This run uses the IHP SG13G2 PDK with a modified .lib file. The gates' delay, capacitance and power values were changed, so the results differ from those of the original IHP SG13G2. The other PDK files (.lef, .gds, wire RC) are unchanged.

--- config.mk ---
export PLATFORM = ihp-sg13g2
export DESIGN_NAME = jtdsp16_rom_aau
export DESIGN_NICKNAME = d
export VERILOG_FILES = /design/src/rtl/jtdsp16_rom_aau.sv
export SDC_FILE = /design/constraint.sdc
export NUM_CORES = 1
export LEC_CHECK = 0
export BUFFER_PORTS_ARGS = -buffer_cell sg13g2_buf_1
export CAP_MARGIN = 10
export CORE_ASPECT_RATIO = 1.75
export CORE_MARGIN = 24
export CORE_UTILIZATION = 60
export DETAILED_ROUTE_END_ITERATION = 10
export LIB_FILES = /design/modified/sg13g2_stdcell_typ_1p20V_25C.lib
export PLACE_DENSITY = 0.88
export SYNTH_ARGS = -nofsm -noshare
export SYNTH_HDL_FRONTEND = slang
export SYNTH_SLANG_ARGS = --single-unit
--- constraint.sdc ---
create_clock -name clk -period 7.47 [get_ports clk]
set_input_delay 0.3735 -clock clk [delete_from_list [all_inputs] [get_ports clk]]
set_output_delay 0.3735 -clock clk [all_outputs]
set_load 0.005 [all_outputs]
--- src/rtl/jtdsp16_rom_aau.sv ---
// JTDSP16 ROM address arithmetic unit: program counter, pt/pr/pi/i registers,
// interrupt entry/return and the single-level hardware do-loop sequencer.
module jtdsp16_rom_aau #(
   parameter logic [15:0] IRQ_VECTOR   = 16'h0001,
   parameter logic [15:0] ICALL_VECTOR = 16'h0002
) (
   input  logic        rst,
   input  logic        clk,
   input  logic        cen,
   input  logic        goto_ja,
   input  logic        call_ja,
   input  logic        goto_b,
   input  logic        icall,
   input  logic        post_inc,
   input  logic        pc_halt,
   input  logic        xaau_imm_load,
   input  logic        xaau_ram_load,
   input  logic [2:0]  r_field,
   input  logic [11:0] i_field,
   input  logic [15:0] long_imm,
   input  logic [15:0] ram_dout,
   input  logic        ext_irq,
   input  logic        do_start,
   input  logic [10:0] do_data,
   output logic [15:0] rom_addr,
   output logic [15:0] pt,
   output logic [15:0] pr,
   output logic [15:0] pi,
   output logic [11:0] i,
   output logic        in_irq,
   output logic        do_active
);

   logic [15:0] pc_q, pc_d;
   logic [15:0] pt_q, pt_d;
   logic [15:0] pr_q, pr_d;
   logic [15:0] pi_q, pi_d;
   logic [11:0] i_q, i_d;
   logic        in_irq_q, in_irq_d;
   logic        irq_pend_q, irq_pend_d;
   logic        ext_irq_q, ext_irq_d;
   logic        do_active_q, do_active_d;
   logic [15:0] loop_start_q, loop_start_d;
   logic [15:0] loop_end_q, loop_end_d;
   logic [6:0]  cnt_q, cnt_d;

   logic [2:0]  b_sel;
   logic        b_ireturn, b_call;
   logic        any_jump;
   logic        do_ok;
   logic        eff_active;
   logic [15:0] eff_start, eff_end;
   logic [6:0]  eff_cnt;
   logic        irq_edge, irq_take;
   logic        loop_redirect;
   logic [15:0] pc_inc;
   logic [15:0] ld_val;
   logic        ld_any;
   logic        ld_pt, ld_pr, ld_pi, ld_i;
   logic        implicit_pr, implicit_pi;

   // Decode of this cycle's strobes. A do_start takes effect on the very pc
   // it is issued at, so the loop view used below folds in the new values.
   always_comb begin
      b_sel       = i_field[10:8];
      b_ireturn   = goto_b && (b_sel == 3'd1);
      b_call      = goto_b && (b_sel == 3'd3);
      any_jump    = goto_b || call_ja || goto_ja || icall;
      do_ok       = do_start && (do_data[10:7] != 4'd0) && (do_data[6:0] != 7'd0);
      eff_active  = do_ok || do_active_q;
      eff_start   = do_ok ? pc_q : loop_start_q;
      eff_end     = do_ok ? (pc_q + {12'd0, do_data[10:7]} - 16'd1) : loop_end_q;
      eff_cnt     = do_ok ? do_data[6:0] : cnt_q;
      irq_edge    = ext_irq && !ext_irq_q;
      irq_take    = irq_pend_q && !in_irq_q && !eff_active && !any_jump && !pc_halt;
      loop_redirect = eff_active && (pc_q == eff_end) && !pc_halt && !any_jump;
      pc_inc      = pc_q + 16'd1;
      ld_any      = xaau_imm_load || xaau_ram_load;
      ld_val      = xaau_imm_load ? long_imm : ram_dout;
      ld_pt       = ld_any && (r_field == 3'd0);
      ld_pr       = ld_any && (r_field == 3'd1);
      ld_pi       = ld_any && (r_field == 3'd2);
      ld_i        = ld_any && (r_field == 3'd3);
      implicit_pr = call_ja || b_call;
      implicit_pi = icall || irq_take;
   end

   // Program counter priority chain
   always_comb begin
      pc_d = pc_inc;
      if (goto_b) begin
         case (b_sel)
            3'd0:    pc_d = pr_q;
            3'd1:    pc_d = pi_q;
            3'd2:    pc_d = pt_q;
            3'd3:    pc_d = pt_q;
            default: pc_d = pc_inc;
         endcase
      end else if (call_ja || goto_ja) begin
         pc_d = {pc_q[15:12], i_field};
      end else if (icall) begin
         pc_d = ICALL_VECTOR;
      end else if (loop_redirect) begin
         pc_d = (eff_cnt > 7'd1) ? eff_start : pc_inc;
      end else if (pc_halt) begin
         pc_d = pc_q;
      end else if (irq_take) begin
         pc_d = IRQ_VECTOR;
      end
   end

   // Pointer registers: implicit writes from calls/interrupts beat explicit loads
   always_comb begin
      pt_d = pt_q;
      if (ld_pt)
         pt_d = ld_val;
      else if (post_inc)
         pt_d = pt_q + {{4{i_q[11]}}, i_q};

      pr_d = pr_q;
      if (implicit_pr)
         pr_d = pc_q;
      else if (ld_pr)
         pr_d = ld_val;

      pi_d = pi_q;
      if (implicit_pi)
         pi_d = pc_q;
      else if (ld_pi)
         pi_d = ld_val;

      i_d = ld_i ? ld_val[11:0] : i_q;
   end

   // Interrupt state; a new edge in the same cycle as entry stays pending
   always_comb begin
      ext_irq_d  = ext_irq;
      irq_pend_d = (irq_pend_q && !irq_take) || irq_edge;
      in_irq_d   = in_irq_q;
      if (b_ireturn)
         in_irq_d = 1'b0;
      else if (implicit_pi)
         in_irq_d = 1'b1;
   end

   // Do-loop sequencer
   always_comb begin
      do_active_d  = eff_active;
      loop_start_d = eff_start;
      loop_end_d   = eff_end;
      cnt_d        = eff_cnt;
      if (loop_redirect) begin
         if (eff_cnt > 7'd1)
            cnt_d = eff_cnt - 7'd1;
         else
            do_active_d = 1'b0;
      end
      if (any_jump)
         do_active_d = 1'b0;
   end

   always_ff @(posedge clk or posedge rst) begin
      if (rst) begin
         pc_q         <= 16'd0;
         pt_q         <= 16'd0;
         pr_q         <= 16'd0;
         pi_q         <= 16'd0;
         i_q          <= 12'd0;
         in_irq_q     <= 1'b0;
         irq_pend_q   <= 1'b0;
         ext_irq_q    <= 1'b0;
         do_active_q  <= 1'b0;
         loop_start_q <= 16'd0;
         loop_end_q   <= 16'd0;
         cnt_q        <= 7'd0;
      end else if (cen) begin
         pc_q         <= pc_d;
         pt_q         <= pt_d;
         pr_q         <= pr_d;
         pi_q         <= pi_d;
         i_q          <= i_d;
         in_irq_q     <= in_irq_d;
         irq_pend_q   <= irq_pend_d;
         ext_irq_q    <= ext_irq_d;
         do_active_q  <= do_active_d;
         loop_start_q <= loop_start_d;
         loop_end_q   <= loop_end_d;
         cnt_q        <= cnt_d;
      end
   end

   assign rom_addr  = pc_q;
   assign pt        = pt_q;
   assign pr        = pr_q;
   assign pi        = pi_q;
   assign i         = i_q;
   assign in_irq    = in_irq_q;
   assign do_active = do_active_q;

endmodule

--- ihp-sg13g2_excerpts/config.mk ---
# From ihp-sg13g2/config.mk (excerpt)
# The design's config.mk overrides what is set with ?=.
export DONT_USE_CELLS += \
sg13g2_lgcp_1 \
sg13g2_sighold \
sg13g2_slgcp_1 \
sg13g2_dfrbp_2
export CORE_MARGIN ?= 17.5
export PLACE_DENSITY ?= 0.65
export MIN_ROUTING_LAYER    ?= Metal2
export MAX_ROUTING_LAYER    ?= Metal5
--- ihp-sg13g2_excerpts/tech.lef ---
# From ihp-sg13g2/lef/sg13g2_tech.lef (excerpt)
LAYER Metal2
  TYPE ROUTING ;
  DIRECTION VERTICAL ;
  PITCH 0.48 ;
  WIDTH 0.20 ;
END Metal2
LAYER Metal3
  TYPE ROUTING ;
  DIRECTION HORIZONTAL ;
  PITCH 0.42 ;
  WIDTH 0.20 ;
END Metal3
LAYER Metal4
  TYPE ROUTING ;
  DIRECTION VERTICAL ;
  PITCH 0.48 ;
  WIDTH 0.20 ;
END Metal4
LAYER Metal5
  TYPE ROUTING ;
  DIRECTION HORIZONTAL ;
  PITCH 0.42 ;
  WIDTH 0.20 ;
END Metal5
# From ihp-sg13g2/lef/sg13g2_stdcell.lef (excerpt)
SITE CoreSite
  CLASS CORE ;
  SIZE 0.48 BY 3.78 ;
END CoreSite
--- ihp-sg13g2_excerpts/setRC.tcl ---
# From ihp-sg13g2/setRC.tcl (excerpt)
# Resistance in kohm and capacitance in pF, per um of wire. Final timing uses extracted values instead.
set_layer_rc -layer Metal2 -resistance 2.53519E-03 -capacitance 1.69121E-04
set_layer_rc -layer Metal3 -resistance 1.54329E-03 -capacitance 1.82832E-04
set_layer_rc -layer Metal4 -resistance 6.31424E-04 -capacitance 1.66454E-04
set_layer_rc -layer Metal5 -resistance 6.84051E-04 -capacitance 8.57431E-05
set_wire_rc -signal -resistance 2.07259E-03 -capacitance 1.73072E-04
set_wire_rc -clock -resistance 2.48603E-03 -capacitance 1.44812E-04
--- ihp-sg13g2_excerpts/modified/cells.lib ---
/* Modified .lib (not the original IHP SG13G2 values) */
/* An excerpt, not the whole library; the values are the modified ones that the flow read. It holds,
   for a selection of cell families, the type with the most instances after synthesis of the first
   run. It also covers part of the worst setup path after synthesis of the first run. Some of that
   path's arcs have their delay table, with only the index points near the path's slews and loads.
   Of an arc's conditions, only those that set its delay on the path are kept. The other tables are
   samples, cut to their first index points. Other cells, attributes and tables are omitted. */
/* /design/modified/sg13g2_stdcell_typ_1p20V_25C.lib (modified) */
library (sg13g2_stdcell_typ_1p20V_25C) {
  delay_model : table_lookup;
  capacitive_load_unit (1,pf);
  leakage_power_unit : "1pW";
  time_unit : "1ns";
  voltage_unit : "1V";
  nom_voltage : 1.2;
  power_lut_template (POWER_7x7ds1) {
    variable_1 : input_transition_time;
    variable_2 : total_output_net_capacitance;
  }
  lu_table_template (TIMING_DELAY_7x7ds1) {
    variable_1 : input_net_transition;
    variable_2 : total_output_net_capacitance;
  }
  power_lut_template (passive_POWER_7x1ds1) {
    variable_1 : input_transition_time;
  }
  cell (sg13g2_a21oi_1) {
    area : 9.072;
    cell_leakage_power : 78.9891;
    pin (Y) {
      direction : "output";
      function : "!((A1*A2)+B1)";
      max_capacitance : 0.3;
      internal_power () {
        related_pin : "B1";
        rise_power (POWER_7x7ds1) {
          index_1 ("0.0186, 0.0966");
          index_2 ("0.001, 0.0234, 0.039");
          values ( \
            "0.00227092, 0.00272402, 0.00268222", \
            "0.00221073, 0.00247201, 0.00252065" \
          );
        }
      }
    }
    pin (A1) {
      direction : "input";
      capacitance : 0.00247141;
    }
    pin (A2) {
      direction : "input";
      capacitance : 0.00250058;
    }
    pin (B1) {
      direction : "input";
      capacitance : 0.0023602;
    }
  }
  cell (sg13g2_a21oi_2) {
    area : 14.5152;
    pin (Y) {
      direction : "output";
      function : "!((A1*A2)+B1)";
      max_capacitance : 0.6;
      timing () {
        related_pin : "A2";
        timing_sense : negative_unate;
        timing_type : combinational;
        cell_rise (TIMING_DELAY_7x7ds1) {
          index_1 ("0.0966, 0.174, 0.3294");
          index_2 ("0.001, 0.0468");
          values ( \
            "0.0895454, 0.249496", \
            "0.10777, 0.281228", \
            "0.131149, 0.33728" \
          );
        }
      }
    }
    pin (A1) {
      direction : "input";
      capacitance : 0.00476669;
    }
    pin (A2) {
      direction : "input";
      capacitance : 0.00498583;
    }
    pin (B1) {
      direction : "input";
      capacitance : 0.00462489;
    }
  }
  cell (sg13g2_and2_1) {
    area : 9.072;
    cell_leakage_power : 85.3182;
    pin (X) {
      direction : "output";
      function : "(A*B)";
      max_capacitance : 0.3;
    }
    pin (A) {
      direction : "input";
      capacitance : 0.00231373;
    }
    pin (B) {
      direction : "input";
      capacitance : 0.00230787;
    }
  }
  cell (sg13g2_and4_1) {
    area : 14.5152;
    pin (X) {
      direction : "output";
      function : "(A*B*C*D)";
      max_capacitance : 0.3;
      timing () {
        related_pin : "B";
        timing_sense : positive_unate;
        timing_type : combinational;
        cell_rise (TIMING_DELAY_7x7ds1) {
          index_1 ("0.0186, 0.0966, 0.174");
          index_2 ("0.001, 0.0234");
          values ( \
            "0.127583, 0.210797", \
            "0.157046, 0.240545", \
            "0.18056, 0.26552" \
          );
        }
      }
    }
    pin (A) {
      direction : "input";
      capacitance : 0.00215649;
    }
    pin (B) {
      direction : "input";
      capacitance : 0.00227117;
    }
    pin (C) {
      direction : "input";
      capacitance : 0.00226698;
    }
    pin (D) {
      direction : "input";
      capacitance : 0.00227423;
    }
  }
  cell (sg13g2_buf_1) {
    area : 7.2576;
    cell_leakage_power : 73.9124;
    pin (X) {
      direction : "output";
      function : "A";
      max_capacitance : 0.3;
    }
    pin (A) {
      direction : "input";
      capacitance : 0.00167491;
    }
  }
  cell (sg13g2_buf_4) {
    area : 14.5152;
    pin (X) {
      direction : "output";
      function : "A";
      max_capacitance : 1.2;
      timing () {
        related_pin : "A";
        timing_sense : positive_unate;
        timing_type : combinational;
        cell_rise (TIMING_DELAY_7x7ds1) {
          index_1 ("0.0186, 0.0966");
          index_2 ("0.001, 0.0936");
          values ( \
            "0.0609419, 0.125966", \
            "0.0968033, 0.162844" \
          );
        }
      }
    }
    pin (A) {
      direction : "input";
      capacitance : 0.00273959;
    }
  }
  cell (sg13g2_dfrbpq_1) {
    area : 48.9888;
    cell_leakage_power : 581.988;
    pin (Q) {
      direction : "output";
      function : "IQ";
      max_capacitance : 0.3;
      timing () {
        related_pin : "CLK";
        timing_sense : non_unate;
        timing_type : rising_edge;
        cell_rise (TIMING_DELAY_7x7ds1) {
          index_1 ("0.0186, 0.0966, 0.174");
          index_2 ("0.001, 0.0234, 0.039");
          values ( \
            "0.134428, 0.190538, 0.22779", \
            "0.166739, 0.223344, 0.260695", \
            "0.188815, 0.245315, 0.282657" \
          );
        }
      }
    }
    pin (CLK) {
      direction : "input";
      capacitance : 0.00288047;
      internal_power () {
        rise_power (passive_POWER_7x1ds1) {
          index_1 ("0.0186, 0.0966, 0.174");
          values ( \
            "0.0111573, 0.0107671, 0.0107938" \
          );
        }
      }
    }
    pin (D) {
      direction : "input";
      capacitance : 0.0014764;
    }
    pin (RESET_B) {
      direction : "input";
      capacitance : 0.00529013;
    }
    ff (IQ,IQN) {
      clear : "RESET_B'";
      clocked_on : "CLK";
      next_state : "D";
    }
  }
  cell (sg13g2_inv_1) {
    area : 5.4432;
    cell_leakage_power : 49.1425;
    pin (Y) {
      direction : "output";
      function : "!(A)";
      max_capacitance : 0.3;
      timing () {
        related_pin : "A";
        timing_sense : negative_unate;
        timing_type : combinational;
        cell_rise (TIMING_DELAY_7x7ds1) {
          index_1 ("0.0186, 0.0966");
          index_2 ("0.001, 0.0234");
          values ( \
            "0.0207703, 0.0857459", \
            "0.0402317, 0.128653" \
          );
        }
      }
    }
    pin (A) {
      direction : "input";
      capacitance : 0.00263805;
    }
  }
  cell (sg13g2_mux2_1) {
    area : 18.144;
    cell_leakage_power : 209.388;
    pin (X) {
      direction : "output";
      function : "(!S*A0)+(S*A1)";
      max_capacitance : 0.3;
      timing () {
        related_pin : "S";
        timing_sense : negative_unate;
        timing_type : combinational;
        when : "(A0 * !A1)";
        cell_fall (TIMING_DELAY_7x7ds1) {
          index_1 ("0.0186, 0.0966, 0.174");
          index_2 ("0.001, 0.0234");
          values ( \
            "0.133063, 0.196497", \
            "0.165112, 0.228477", \
            "0.185535, 0.248787" \
          );
        }
      }
    }
    pin (A0) {
      direction : "input";
      capacitance : 0.00244688;
    }
    pin (A1) {
      direction : "input";
      capacitance : 0.00253846;
    }
    pin (S) {
      direction : "input";
      capacitance : 0.00444427;
    }
  }
  cell (sg13g2_nand2_1) {
    area : 7.2576;
    cell_leakage_power : 60.9342;
    pin (Y) {
      direction : "output";
      function : "!(A*B)";
      max_capacitance : 0.3;
      timing () {
        related_pin : "A";
        timing_sense : negative_unate;
        timing_type : combinational;
        cell_rise (TIMING_DELAY_7x7ds1) {
          index_1 ("0.0186, 0.0966");
          index_2 ("0.001, 0.0234, 0.039");
          values ( \
            "0.0152211, 0.0581964, 0.0871643", \
            "0.0292828, 0.0867737, 0.116775" \
          );
        }
      }
    }
    pin (A) {
      direction : "input";
      capacitance : 0.00300137;
    }
    pin (B) {
      direction : "input";
      capacitance : 0.00309724;
    }
  }
  cell (sg13g2_nor2_1) {
    area : 7.2576;
    cell_leakage_power : 52.2418;
    pin (Y) {
      direction : "output";
      function : "!(A+B)";
      max_capacitance : 0.3;
    }
    pin (A) {
      direction : "input";
      capacitance : 0.0022197;
    }
    pin (B) {
      direction : "input";
      capacitance : 0.00213091;
    }
  }
  cell (sg13g2_nor3_1) {
    area : 9.072;
    pin (Y) {
      direction : "output";
      function : "!(A+B+C)";
      max_capacitance : 0.3;
      timing () {
        related_pin : "A";
        timing_sense : negative_unate;
        timing_type : combinational;
        cell_rise (TIMING_DELAY_7x7ds1) {
          index_1 ("0.0186, 0.0966, 0.174");
          index_2 ("0.001, 0.0234, 0.039");
          values ( \
            "0.0537366, 0.192921, 0.288499", \
            "0.071638, 0.212089, 0.307966", \
            "0.0825097, 0.227278, 0.323306" \
          );
        }
      }
    }
    pin (A) {
      direction : "input";
      capacitance : 0.00219802;
    }
    pin (B) {
      direction : "input";
      capacitance : 0.00220625;
    }
    pin (C) {
      direction : "input";
      capacitance : 0.00211609;
    }
  }
  cell (sg13g2_o21ai_1) {
    area : 9.072;
    cell_leakage_power : 96.2464;
    pin (Y) {
      direction : "output";
      function : "!((A1+A2)*B1)";
      max_capacitance : 0.3;
      timing () {
        related_pin : "A1";
        timing_sense : negative_unate;
        timing_type : combinational;
        cell_fall (TIMING_DELAY_7x7ds1) {
          index_1 ("0.0186, 0.0966, 0.174, 0.3294");
          index_2 ("0.001, 0.0234");
          values ( \
            "0.0463427, 0.141384", \
            "0.0732122, 0.176555", \
            "0.089886, 0.206298", \
            "0.11147, 0.254549" \
          );
        }
      }
      internal_power () {
        related_pin : "B1";
        rise_power (POWER_7x7ds1) {
          index_1 ("0.0186, 0.0966, 0.174");
          index_2 ("0.001, 0.0234, 0.039");
          values ( \
            "0.00210589, 0.0027445, 0.00273502", \
            "0.00191518, 0.002451, 0.00249946", \
            "0.00209956, 0.00227113, 0.00244068" \
          );
        }
      }
    }
    pin (A1) {
      direction : "input";
      capacitance : 0.00323669;
    }
    pin (A2) {
      direction : "input";
      capacitance : 0.00320698;
    }
    pin (B1) {
      direction : "input";
      capacitance : 0.00308124;
    }
  }
  cell (sg13g2_or2_1) {
    area : 9.072;
    cell_leakage_power : 83.8734;
    pin (X) {
      direction : "output";
      function : "(A+B)";
      max_capacitance : 0.3;
    }
    pin (A) {
      direction : "input";
      capacitance : 0.00232062;
    }
    pin (B) {
      direction : "input";
      capacitance : 0.00215929;
    }
  }
  cell (sg13g2_or4_1) {
    area : 14.5152;
    pin (X) {
      direction : "output";
      function : "(A+B+C+D)";
      max_capacitance : 0.3;
      timing () {
        related_pin : "C";
        timing_sense : positive_unate;
        timing_type : combinational;
        cell_rise (TIMING_DELAY_7x7ds1) {
          index_1 ("0.0186, 0.0966");
          index_2 ("0.001, 0.0234");
          values ( \
            "0.0461456, 0.0950818", \
            "0.0750214, 0.124464" \
          );
        }
      }
    }
    pin (A) {
      direction : "input";
      capacitance : 0.00243258;
    }
    pin (B) {
      direction : "input";
      capacitance : 0.00234732;
    }
    pin (C) {
      direction : "input";
      capacitance : 0.00231653;
    }
    pin (D) {
      direction : "input";
      capacitance : 0.00223935;
    }
  }
  cell (sg13g2_xnor2_1) {
    area : 14.5152;
    cell_leakage_power : 198.662;
    pin (Y) {
      direction : "output";
      function : "!(A^B)";
      max_capacitance : 0.3;
      timing () {
        related_pin : "B";
        timing_sense : non_unate;
        timing_type : combinational;
        cell_rise (TIMING_DELAY_7x7ds1) {
          index_1 ("0.0186, 0.0966, 0.174");
          index_2 ("0.001, 0.0234, 0.039");
          values ( \
            "0.0452544, 0.173002, 0.259424", \
            "0.0724215, 0.207574, 0.294275", \
            "0.0894596, 0.240477, 0.328108" \
          );
        }
      }
    }
    pin (A) {
      direction : "input";
      capacitance : 0.00567801;
    }
    pin (B) {
      direction : "input";
      capacitance : 0.00513919;
    }
  }
}
# results with the modified .lib
======== Yosys cells after proc, flatten, opt, wreduce, memory -nomap -nowiden ========
Cells that the tools add are included.
cells by class
  mux-type cells .......................... 25
  $lt $le $gt $ge ......................... 1
  reductions and logical operators ........ 48
  add/subtract/negate cells ............... 5
  equal/unequal tests ..................... 10
operators with widths
  cell                                                           count
  2-to-1 mux 16 bit                                              16
  case mux 16 bit (3 select lines)                               1
  2-to-1 mux 7 bit                                               3
  logical AND 1 bit                                              17
  adder 16 x 1 -> 16 bit, second input constant                  1
  adder 16 bit                                                   1
  adder 16 x 4 -> 16 bit                                         1
  equality test 16 bit                                           1
  subtractor 16 x 1 -> 16 bit, second input constant             1
  equality test 3 x 2 -> 1 bit, second input constant            4
  AND reduction 2 bit                                            6
  logical OR 1 bit                                               9
  nonzero test 2 bit                                             4
  greater-than comparator 7 x 1 -> 1 bit, second input constant  1
  nonzero test 7 bit                                             1
  subtractor 7 x 1 -> 7 bit, second input constant               1
  equality test 3 x 1 -> 1 bit, second input constant            2
  zero test 1 bit                                                6
  zero test 3 bit                                                2
  2-to-1 mux 1 bit                                               5
  != test 5 x 3 -> 1 bit, second input constant                  1
  != test 4 x 3 -> 1 bit, second input constant                  1
  nonzero test 4 bit                                             1
  AND reduction 3 bit                                            1
  2 further kinds                                                2
word-level totals
  register bits ........................... 119
  word-level logic and storage cells ...... 102

======== Depth between registers and ports, before layout ========
Gate-level depths: netlist of the first run.
  word-level depth ........................ 14
  mapped depth ............................ 16
  depth with buffers taken out ............ 10

======== Least setup slack after synthesis of the first run ========
Ideal clock, no wire load.
  kind .................................... in2reg
  start point ............................. input do_data[9]
  end point ............................... register pc_q[10] (netlist: rom_addr[10])
  path buffers ............................ 3
  slack ................................... 5.549 ns
  arrival ................................. 1.814 ns
  setup time .............................. 0.107 ns
  stages .................................. 13
  cells stage by stage .................... buf_2 > xnor2_1 > mux2_1 > nor3_1 > o21ai_1 > a21oi_2 > or4_1 > buf_4 > and4_1 > buf_8 > mux2_1 > a221oi_1 > o21ai_1
on the way
  word-level cells in the longest chain between the ends .. 14
  elaborated cells between the ends (all ways) .. 27
  those cells by class .................... add/sub (2); order compare (1); eq/ne (2); mux (10); reduce/logical (12)
ends and longest elaborated chain
  element                                                          RTL line  RTL
  start: declaration                                               24        input logic [10:0] do_data,
  branches (longest 14 deep; another with adder 16 x 4 -> 16 bit)  -
  end signal: assignment                                           177       pc_q <= pc_d;
  end: declaration                                                 34        logic [15:0] pc_q, pc_d;
Parallel ways; which one is timed is not known. The select of a mux whose other input is x is not followed.
A chain may end at the register's enable or synchronous reset.

======== Worst setup path in the final report of the first run ========
  start point ............................. register pc_q[2] (netlist: rom_addr[2])
  end point ............................... register pc_q[6] (netlist: rom_addr[6])
on the way
  word-level cells in the longest chain between the ends .. 11
  elaborated cells between the ends (all ways) .. 18
  those cells by class .................... add/sub (3); eq/ne (2); mux (9); reduce/logical (4)
ends and longest elaborated chain
  element                          RTL line  RTL
  adder 16 x 4 -> 16 bit           72        eff_end = do_ok ? (pc_q + {12'd0, do_data[10:7]} - 16'd1) : loop_end_q;
  subtractor 16 x 1 -> 16 bit      72
  2-to-1 mux 16 bit                72
  equality test 16 bit             76        loop_redirect = eff_active && (pc_q == eff_end) && !pc_halt && !any_jump;
  logical AND 1 bit (3 in series)  76
  2-to-1 mux 16 bit                103       end else if (loop_redirect) begin
  2-to-1 mux 16 bit                101       end else if (icall) begin
  2-to-1 mux 16 bit                99        end else if (call_ja || goto_ja) begin
  2-to-1 mux 16 bit                91        if (goto_b) begin
Several ways; a longest one is shown, not always the timed one. The select of a mux whose other input is x is not followed.

======== Cells and area after synthesis of the first run, for the excerpt's cell types ========
cells by type
  cell type                      count  area of all instances (µm²)
  nand2_1                        138    1001.5
  a21oi_1                        137    1242.9
  o21ai_1                        137    1242.9
  buf_1                          122    885.4
  dfrbpq_1                       119    5829.7
  nor2_1                         115    834.6
  mux2_1                         50     907.2
  inv_1                          43     234.1
  xnor2_1                        41     595.1
  and2_1                         33     299.4
  nor3_1                         23     208.7
  or2_1                          21     190.5
  and4_1                         8      116.1
  buf_4                          5      72.6
  or4_1                          4      58.1
  a21oi_2                        2      29.0
  types not in the excerpt (16)  228    2575.2
  all cells                      1226   16322.9

======== Cell delays on the worst setup path before layout of the first run ========
Ideal clock, no wire load.
launch
  kind .................................... in2reg
  arrival at the input port ............... 0.3735 ns
arcs
  cell type  pins     edges         input slew (ns)  load (pF)  arc delay (ns)  arrival at the output (ns)
  buf_2      A -> X   rise -> rise  0.0000           0.0194     0.0646          0.4382
  xnor2_1    B -> Y   rise -> rise  0.0431           0.0102     0.1072          0.5453
  mux2_1     S -> X   rise -> fall  0.1113           0.0046     0.1793          0.7246
  nor3_1     A -> Y   fall -> rise  0.0386           0.0101     0.1152          0.8398
  o21ai_1    A1 -> Y  rise -> fall  0.1171           0.0140     0.1397          0.9796
  a21oi_2    A2 -> Y  fall -> rise  0.1073           0.0046     0.1046          1.0842
  or4_1      C -> X   rise -> rise  0.0600           0.0029     0.0656          1.1497
  buf_4      A -> X   rise -> rise  0.0206           0.0105     0.0685          1.2183
  and4_1     B -> X   rise -> rise  0.0243           0.0064     0.1500          1.3682
  buf_8      A -> X   rise -> rise  0.0522           0.0252     0.0702          1.4385
  mux2_1     S -> X   rise -> fall  0.0237           0.0024     0.1392          1.5776
  a221oi_1   A2 -> Y  fall -> rise  0.0329           0.0034     0.1658          1.7434
  o21ai_1    A2 -> Y  rise -> fall  0.1304           0.0015     0.0706          1.8140
end of the path
  arrival ................................. 1.8140 ns
  required time ........................... 7.3629 ns
  slack ................................... 5.5488 ns

# results with the modified .lib
==> flow_summary.toml, run 1 <==
[outcome]
status = "finished with violations"
violations = "max-fanout violations"

[synthesis]
syn_area_per_cell_um2 = 13.3
syn_inst = 1226
synth_most_common_cell = "nand2_1"
ys_warn_count = 1
synth_fp_nets = 1297
synthFlopType = "dfrbpq_1"
synth_area_um2 = 16300
yosys-top-cells-area = "dfrbpq_1, a21oi_1, o21ai_1"
yosysSeqAreaShare_pct = 35.7
synth-seq-cells = 119
synthTopCellsByCount = "nand2_1, a21oi_1, o21ai_1, buf_1, dfrbpq_1"
synth.largest_area_cell = "dfrbpq_1"
yosysTopAreaCellShare_pct = 35.7
yosysUniqueCellTypes = 32

[setup_path]
critPathLaunchType = "flip-flop"
slowest_delay_ns = 0.26
reg2reg_slack_ns = 5.03
required_ns = 7.64
r2r-start = "rom_addr[2]"
cp_slowest_cell = "and4_1"
cp_cell_sequence = "buf_1, xnor2_1, mux2_1, nor3_1, o21ai_1, a21oi_2, or4_1, and4_1, buf_1, buf_1, buf_1, buf_1, and3_1, o21ai_1, nand3_1"
reg2reg_depth = 15
cp_common_cell = "buf_1"
rr_endpoint = "rom_addr[6]"
cp-end-kind = "flip-flop"
cp.arrival_ns = 2.61
crit_fanout = 8
criticalPathCategory = "flip-flop to flip-flop"

[global_route]
grt_first_pass_wirelength_um = 63000
grt_pass1_vias = 8858
grt_overflow = 0
track_usage_pct = 12.1
antenna_found_initial = 0
grt_max_degree = 17

[min_path]
hp-start = "loop_start_q[15]"
holdPathEnd = "loop_start_q[15]"
hp-class = "flip-flop to flip-flop"
hold_depth = 2

[route]
dr.first_iter.drc_count = 885
ant_nets = 0
vias = 9902
totalWireLength_um = 41800
via_per_inst = 6.98
drc = 0
wl_per_cell_um = 29.4
drtPass1Iterations = 6

[power_and_ir_drop]
p_leak_nw = 484
netSwitchingPower_uw = 705
irDropWorstVdd_mv = 3.24
clkPwrFrac_pct = 29.6
sw_frac_of_total_pct = 27.3
p_seq_share_pct = 45.5
cellPowerDensity_nw_per_um2 = 138
p_total_mw = 2.59
power_frac_comb_pct = 24.9
p_int_mw = 1.88

[job]
maxCapViolations = 0

[clock_tree]
cts_tree = "built"
cts_setup_buffers = 0
cts_resized = 0
postCtsHoldBufs = 0
cts-root-buf = "buf_8"
htreeDepth = 5
cts_sinks = 119
clock_latency_ns = 0.27
clkTransAtPathRegs_ns = 0.02
numCtsBuffers = 49
cts_buffer_depth = 3

[place]
hpwl_um = 32700
portBuffers = 148
placed_cells = 1361
place_area_um2 = 17200
place_congestion = 0.532

[timing]
finalCritPeriodShare_pct = 32.7
tightest_slew_ns = 0.477
hold_viol = 0
layout_min_cycle_time_ns = 2.44
clock_skew_ns = 0.00629
setup_viol = 0
grt_setup_unrepaired = "false"
maxSlewHeadroom_pct = 81.0
max_freq_mhz = 410
drv_slew = 0
setup_tns_ns = 0
drv_fanout = 1

[die]
die_x_um = 173
fp.coreArea_um2 = 26800
tap_cells = 0
start_util_pct = 60.9
rows = 57
dieArea_um2 = 46000
die_h_um = 266
io_pins = 149

[final_layout]
fillers = 1283
nNetsFinal = 1483
final_cell_area_um2 = 18800
areaGrowthSynthToFinish_pct = 15.2
fin_cells = 1419
diodes = 0
drive_gt1_share_pct = 4.30
==> routing by layer <==
layer	routed length (um)	GRT usage (%)	vias to the layer above
Metal4	5210	1.85	6
Metal5	21	0	-
Metal2	21000	33.6	4471
Metal1	-	-	4664
Metal3	15600	15.0	761
==> cell usage in the layout, fill, tap and decap left out, types with 33 or more instances in the layout <==
cell type / instances
a21oi_1: 137
and2_1: 33
buf_1: 275
buf_8: 33
dfrbpq_1: 119
inv_1: 43
mux2_1: 50
nand2_1: 138
nand3_1: 39
nor2_1: 115
o21ai_1: 137
xnor2_1: 41
==> cell families (layout without fill, tap and decap cells) <==
kind of cell / count (synthesis) / in the layout / synth area share, %
simple gates: 482 / 482 / 25.5
mux: 50 / 50 / 5.56
buf+inv: 183 / 376 / 8.43
flops: 119 / 119 / 35.7
xor+xnor: 58 / 58 / 5.16
compound gates: 334 / 334 / 19.7
==> critical path, delay by kind of cell (launching register included) <==
kind / cells / cell delay, ns
buf+inv: 5 / 0.73
simple gates: 5 / 0.66
compound gates: 3 / 0.40
flops: 1 / 0.21
mux: 1 / 0.19
xor+xnor: 1 / 0.15
==> power groups by stage <==
stage	logic [mW]	clock network (mW)	registers, mW
floorplan	0.486	0	1.13
finish	0.645	0.766	1.18
global placement	0.604	0	1.17
CTS	0.641	0.762	1.17
global route	0.712	0.797	1.19
detailed placement	0.626	0	1.18
==> through the flow <==
step / setup WS, ns / utilization (%) / hold slack [ns]
floorplan: 4.83 / - / 0.220
global placement: 5.00 / 64.1 / 0.228
detailed placement: 4.87 / 64.1 / 0.233
CTS: 5.11 / 70.2 / 0.230
global route: 4.87 / 70.2 / 0.220
finish: 5.03 / 70.2 / 0.237
==> sequential cells by signal (all words and copies together) (netlist names), 7 cells and up <==
register / count
loop_end_q: 16
loop_start_q: 16
pi: 16
pr: 16
pt: 16
rom_addr: 16
i: 12
cnt_q: 7
==> final cells by class <==
type	instances	area [um2]	share of cell area [%]
multi-input cells	924	9120	48.5
flip-flops and latches	119	5830	31.0
repair buffers	275	2000	10.6
clock buffers	58	1630	8.69
inverters	43	234	1.24
==> how the worst max path moves through the flow <==
stage	from	endpoint	slack (ns)	depth (start not counted)
after floorplan	rst	cnt_q[0]	4.83	1
after global placement	do_data[8]	rom_addr[6]	5.00	18
after detailed placement	do_data[8]	rom_addr[6]	4.87	18
after CTS	rom_addr[2]	rom_addr[6]	5.11	15
after global routing	rom_addr[2]	rom_addr[6]	4.87	15
final	rom_addr[2]	rom_addr[6]	5.03	15
(Power assumes the default switching activity.)
==> run 2: changes to the inputs <==
--- a/config.mk
+++ b/config.mk
@@ -9,10 +9,10 @@
 export CAP_MARGIN = 10
 export CORE_ASPECT_RATIO = 1.75
 export CORE_MARGIN = 24
-export CORE_UTILIZATION = 60
+export CORE_UTILIZATION = 53
 export DETAILED_ROUTE_END_ITERATION = 10
 export LIB_FILES = /design/modified/sg13g2_stdcell_typ_1p20V_25C.lib
-export PLACE_DENSITY = 0.88
+export PLACE_DENSITY = 0.82
 export SYNTH_ARGS = -nofsm -noshare
 export SYNTH_HDL_FRONTEND = slang
 export SYNTH_SLANG_ARGS = --single-unit
==> constraint.sdc (replaced) <==
create_clock -name clk -period 2.05 [get_ports clk]
set_input_delay 0.1025 -clock clk [delete_from_list [all_inputs] [get_ports clk]]
set_output_delay 0.1025 -clock clk [all_outputs]
set_load 0.005 [all_outputs]
# results with the modified .lib
==> run 2 against run 1 <==
- combinational power grew to 3.7 times the previous value
- worst setup slack got worse by 5.0 ns
- power increased to 3.6 times the previous value
- the run still ends with max-fanout violations unresolved
- sequential share of layout area is 0.34 points lower
- register-to-register slack got worse by 5.0 ns
==> flow_summary.toml, run 2 (same netlist as run 1, synthesis figures left out) <==
[global_route]
grt_max_degree = 17
antenna_found_initial = 0
grt_first_pass_wirelength_um = 65000
grt_overflow = 0
track_usage_pct = 11.3
grt_pass1_vias = 8885

[die]
rows = 60
tap_cells = 0
die_x_um = 181
start_util_pct = 54.3
dieArea_um2 = 50600
die_h_um = 280
fp.coreArea_um2 = 30000
io_pins = 149

[final_layout]
drive_gt1_share_pct = 4.50
areaGrowthSynthToFinish_pct = 16.5
nNetsFinal = 1508
fin_cells = 1444
final_cell_area_um2 = 19000
final_common_cell = "buf_1"
mostFrequentLayoutCells = "buf_1, nand2_1, a21oi_1, o21ai_1, dfrbpq_1"
diodes = 0
fin_util_pct = 63.3
fillers = 1588

[timing]
whs_ns = 0.0332
tightest_slew_ns = 0.475
maxSlewHeadroom_pct = 81.1
layout_min_cycle_time_ns = 1.99
clock_skew_ns = 0.00627
drv_slew = 0
setup_viol = 0
drv_fanout = 1
max_freq_mhz = 502
finalCritPeriodShare_pct = 97.1
hold_viol = 0

[place]
place_congestion = 0.564
placed_cells = 1377
hpwl_um = 34600
portBuffers = 148
place_area_um2 = 17300

[job]
maxCapViolations = 0

[route]
drc = 0
via_per_inst = 6.86
dr.first_iter.drc_count = 860
ant_nets = 0
vias = 9909
wl_per_cell_um = 29.8
totalWireLength_um = 43000
drtPass1Iterations = 5

[power_and_ir_drop]
p_total_mw = 9.42
p_leak_nw = 616
cellPowerDensity_nw_per_um2 = 495
irDropWorstVdd_mv = 7.09

[setup_path]
crit_fanout = 8
cp-end-kind = "flip-flop"
required_ns = 2.22
cp.arrival_ns = 2.16
critPathLaunchType = "flip-flop"
criticalPathCategory = "flip-flop to flip-flop"

[outcome]
violations = "max-fanout violations"
status = "finished with violations"

[clock_tree]
cts_buffer_depth = 3
cts_sinks = 119
htreeDepth = 5
clock_latency_ns = 0.27
cts_tree = "built"
clkTransAtPathRegs_ns = 0.02
cts-root-buf = "buf_8"
numCtsBuffers = 49

[min_path]
hp-class = "input pin to flip-flop"
==> run 2: power breakdown <==
group,internal (mW),total (mW),switching [mW]
Clock,1.92,2.76,0.843
Combinational,1.05,2.38,1.33
Sequential,3.90,4.28,0.380
==> run 2: what timing repair did <==
action                                 4_1_cts  5_1_grt
gates resized for setup                      0        1
setup endpoints to repair                    0        8
endpoints found under the hold margin        3        0
setup buffers                                0        7
hold buffers                                 2        0
==> run 2: metal layers <==
layer   vias up  GRT usage, %  routed length, um
Metal5        -             0                 25
Metal4        8          1.49               5160
Metal3      675          14.4              16300
Metal2     4517          31.7              21500
Metal1     4709             -                  -
==> run 2: final timing paths <==
check | from | to | slack, ns | cells past startpoint
worst min-delay path | do_data[5] | cnt_q[6] | 0.03 | 3
min in group asynchronous | rst | pi[0] | 0.18 | 3
worst max register to register | rom_addr[2] | rom_addr[5] | 0.06 | 12
worst max-delay path | rom_addr[2] | rom_addr[5] | 0.06 | 12
max in group asynchronous | rst | pi[6] | 1.33 | 6
worst min register to register | loop_start_q[8] | loop_start_q[8] | 0.24 | 2
==> run 2: metrics by stage <==
step | TNS, ns | worst slack, ns
2_1_floorplan | 0 | 0.314
3_3_place_gp | 0 | 0.164
6_report | 0 | 0.0586
4_1_cts | 0 | 0.0685
3_5_place_dp | 0 | 0.0867
5_1_grt | -0.0372 | -0.0143
==> run 2: area by class of cell <==
type	count	area [um2]	area share, %
clock buffers	58	1630	8.59
inverters	43	236	1.24
multi-input cells	924	9120	48.0
flip-flops and latches	119	5830	30.6
repair buffers	300	2200	11.6
==> run 2: critical path, cell delays in order (launching register included) <==
cell      delay, ns
dfrbpq_1       0.20
nor2_1         0.12
o21ai_1        0.08
a221oi_1       0.27
xnor2_1        0.12
mux2_1         0.13
nor4_1         0.11
and4_2         0.28
buf_1          0.16
buf_1          0.15
and3_1         0.15
o21ai_1        0.08
nand3_1        0.04
==> run 3: changes to the inputs <==
--- a/config.mk
+++ b/config.mk
@@ -8,7 +8,6 @@
 export BUFFER_PORTS_ARGS = -buffer_cell sg13g2_buf_1
 export CAP_MARGIN = 10
 export CORE_ASPECT_RATIO = 1.75
-export CORE_MARGIN = 24
 export CORE_UTILIZATION = 53
 export DETAILED_ROUTE_END_ITERATION = 10
 export LIB_FILES = /design/modified/sg13g2_stdcell_typ_1p20V_25C.lib
==> constraint.sdc (replaced) <==
create_clock -name clk -period 2.05 [get_ports clk]
set_input_delay 0.205 -clock clk [delete_from_list [all_inputs] [get_ports clk]]
set_output_delay 0.205 -clock clk [all_outputs]
set_load 0.005 [all_outputs]
# results with the modified .lib
==> run 3 against run 2 <==
- the flow still finishes with violations (max-fanout violations)
- die area fell by 12%
- via count shrank 1.1%
- largest cell class unchanged
- hold slack improved by 0.044 ns
- first-iteration DRC count rose by 7.0%
- critical path type unchanged
- count of clock-buffer cells in the layout unchanged
- sequential share of layout area hardly changed
- power hardly changed
==> flow_summary.toml, run 3 (same netlist as run 1, synthesis figures left out) <==
[power_and_ir_drop]
clkPwrFrac_pct = 29.7
netSwitchingPower_mw = 2.55
p_int_mw = 6.87
cellPowerDensity_nw_per_um2 = 495
p_seq_share_pct = 45.5
power_frac_comb_pct = 24.9
irDropWorstVdd_mv = 10.3
sw_frac_of_total_pct = 27.1
p_leak_nw = 644

[setup_path]
crit_fanout = 8
cp_cell_sequence = "xor2_1, xnor2_1, or4_1, nand3_1, a21oi_1, or4_1, and4_2, buf_2, buf_1, buf_1, or2_1, nand3_1, nand3_1"
required_ns = 2.22
cp_common_cell = "nand3_1"
slowest_delay_ns = 0.25
crit_buf_inv = 3
cp_slowest_cell = "and4_2"
critPathLaunchType = "flip-flop"
criticalPathCategory = "flip-flop to flip-flop"
cpLargestDelayFamily = "simple AND/OR/NAND/NOR gates"
cp.arrival_ns = 2.04
cp-end-kind = "flip-flop"

[die]
rows = 61
tap_cells = 0
die_x_um = 168
die_h_um = 267
fp.coreArea_um2 = 30400
start_util_pct = 53.6
dieArea_um2 = 44800
io_pins = 149

[outcome]
status = "finished with violations"
violations = "max-fanout violations"

[final_layout]
nNetsFinal = 1508
mostFrequentLayoutCells = "buf_1, nand2_1, a21oi_1, o21ai_1, dfrbpq_1"
diodes = 0
final_common_cell = "buf_1"
drive_gt1_share_pct = 4.71
areaGrowthSynthToFinish_pct = 16.4
fin_cells = 1444
fillers = 1579

[timing]
finalCritPeriodShare_pct = 91.2
clock_skew_ns = 0.00602
hold_viol = 0
setup_tns_ns = 0
setup_viol = 0
tightest_slew_ns = 0.403
max_freq_mhz = 535
layout_min_cycle_time_ns = 1.87
maxSlewHeadroom_pct = 83.9
grt_setup_unrepaired = "false"
drv_slew = 0
drv_fanout = 1

[clock_tree]
clock_latency_ns = 0.28
postCtsHoldBufs = 0
numCtsBuffers = 49
cts_buffer_depth = 3
cts_sinks = 119
cts_tree = "built"
htreeDepth = 5
cts-root-buf = "buf_8"
clkTransAtPathRegs_ns = 0.02

[route]
dr.first_iter.drc_count = 920
drtPass1Iterations = 5
ant_nets = 0
totalWireLength_um = 41100
vias = 9801
drc = 0
via_per_inst = 6.79
wl_per_cell_um = 28.5

[place]
place_congestion = 0.506
hpwl_um = 32500
placed_cells = 1382
portBuffers = 148

[global_route]
antenna_found_initial = 0
grt_first_pass_wirelength_um = 63500
grt_pass1_vias = 8908
grt_overflow = 0
track_usage_pct = 12.3
grt_max_degree = 17

[job]
maxCapViolations = 0

[min_path]
hp-class = "input pin to flip-flop"
run 3: cell types whose count changed in the layout (fill, tap and decap cells not counted), sizes merged:
cell,before,now
buf,356,358
dlygate4sd3,2,0
run 3: power groups by stage:
stage | clock (mW) | sequential, mW | combinational [mW]
2_1_floorplan | 0 | 4.10 | 1.77
3_3_place_gp | 0 | 4.28 | 2.21
3_5_place_dp | 0 | 4.29 | 2.29
4_1_cts | 2.79 | 4.28 | 2.32
5_1_grt | 2.91 | 4.34 | 2.59
6_report | 2.79 | 4.28 | 2.34
run 3: layer usage:
layer	wire (um)	vias up	track usage, %
Metal5	12	-	0
Metal4	3750	4	0.652
Metal3	16500	536	16.5
Metal2	20900	4546	34.1
Metal1	-	4715	-
run 3: metrics by stage:
| step | total power [mW] | cell area [um2] | hold slack, ns | utilization [%] | worst slack, ns |
|---|---|---|---|---|---|
| after floorplan | 5.87 | 16300 | 0.220 | - | 0.297 |
| after global placement | 6.49 | 17300 | 0.228 | 57.0 | 0.0809 |
| after detailed placement | 6.58 | 17300 | 0.232 | 57.0 | 0.0221 |
| after CTS | 9.39 | 19000 | 0.0658 | 62.3 | 0.102 |
| after global routing | 9.84 | 19000 | 0.0547 | 62.5 | 0.0169 |
| final | 9.42 | 19000 | 0.0769 | 62.5 | 0.180 |
run 3: worst paths after layout:
kind	start	endpoint	slack, ns	cells after the start
max	rom_addr[3]	rom_addr[7]	0.18	13
min	ext_irq	ext_irq_q	0.08	3
max reg2reg	rom_addr[3]	rom_addr[7]	0.18	13
min reg2reg	loop_start_q[12]	loop_start_q[12]	0.23	2
max in group asynchronous	rst	rom_addr[5]	1.26	5
min in group asynchronous	rst	cnt_q[4]	0.16	2
run 3: cell type report:
cell class	instances	area, um2	area share [%]
multi-input cells	924	9120	48.0
flip-flops and latches	119	5830	30.7
repair buffers	300	2190	11.5
clock buffers	58	1630	8.60
inverters	43	236	1.24
run 3: what timing repair did:
| action | 4_1_cts | 5_1_grt |
|---|---|---|
| setup buffers | 0 | 4 |
| gates resized for setup | 0 | 1 |
| endpoints found under the setup margin | 0 | 12 |
run 3: worst min-delay path: stages:
cell and delay, ns:
buf_1 0.04, nand2_1 0.03, o21ai_1 0.04
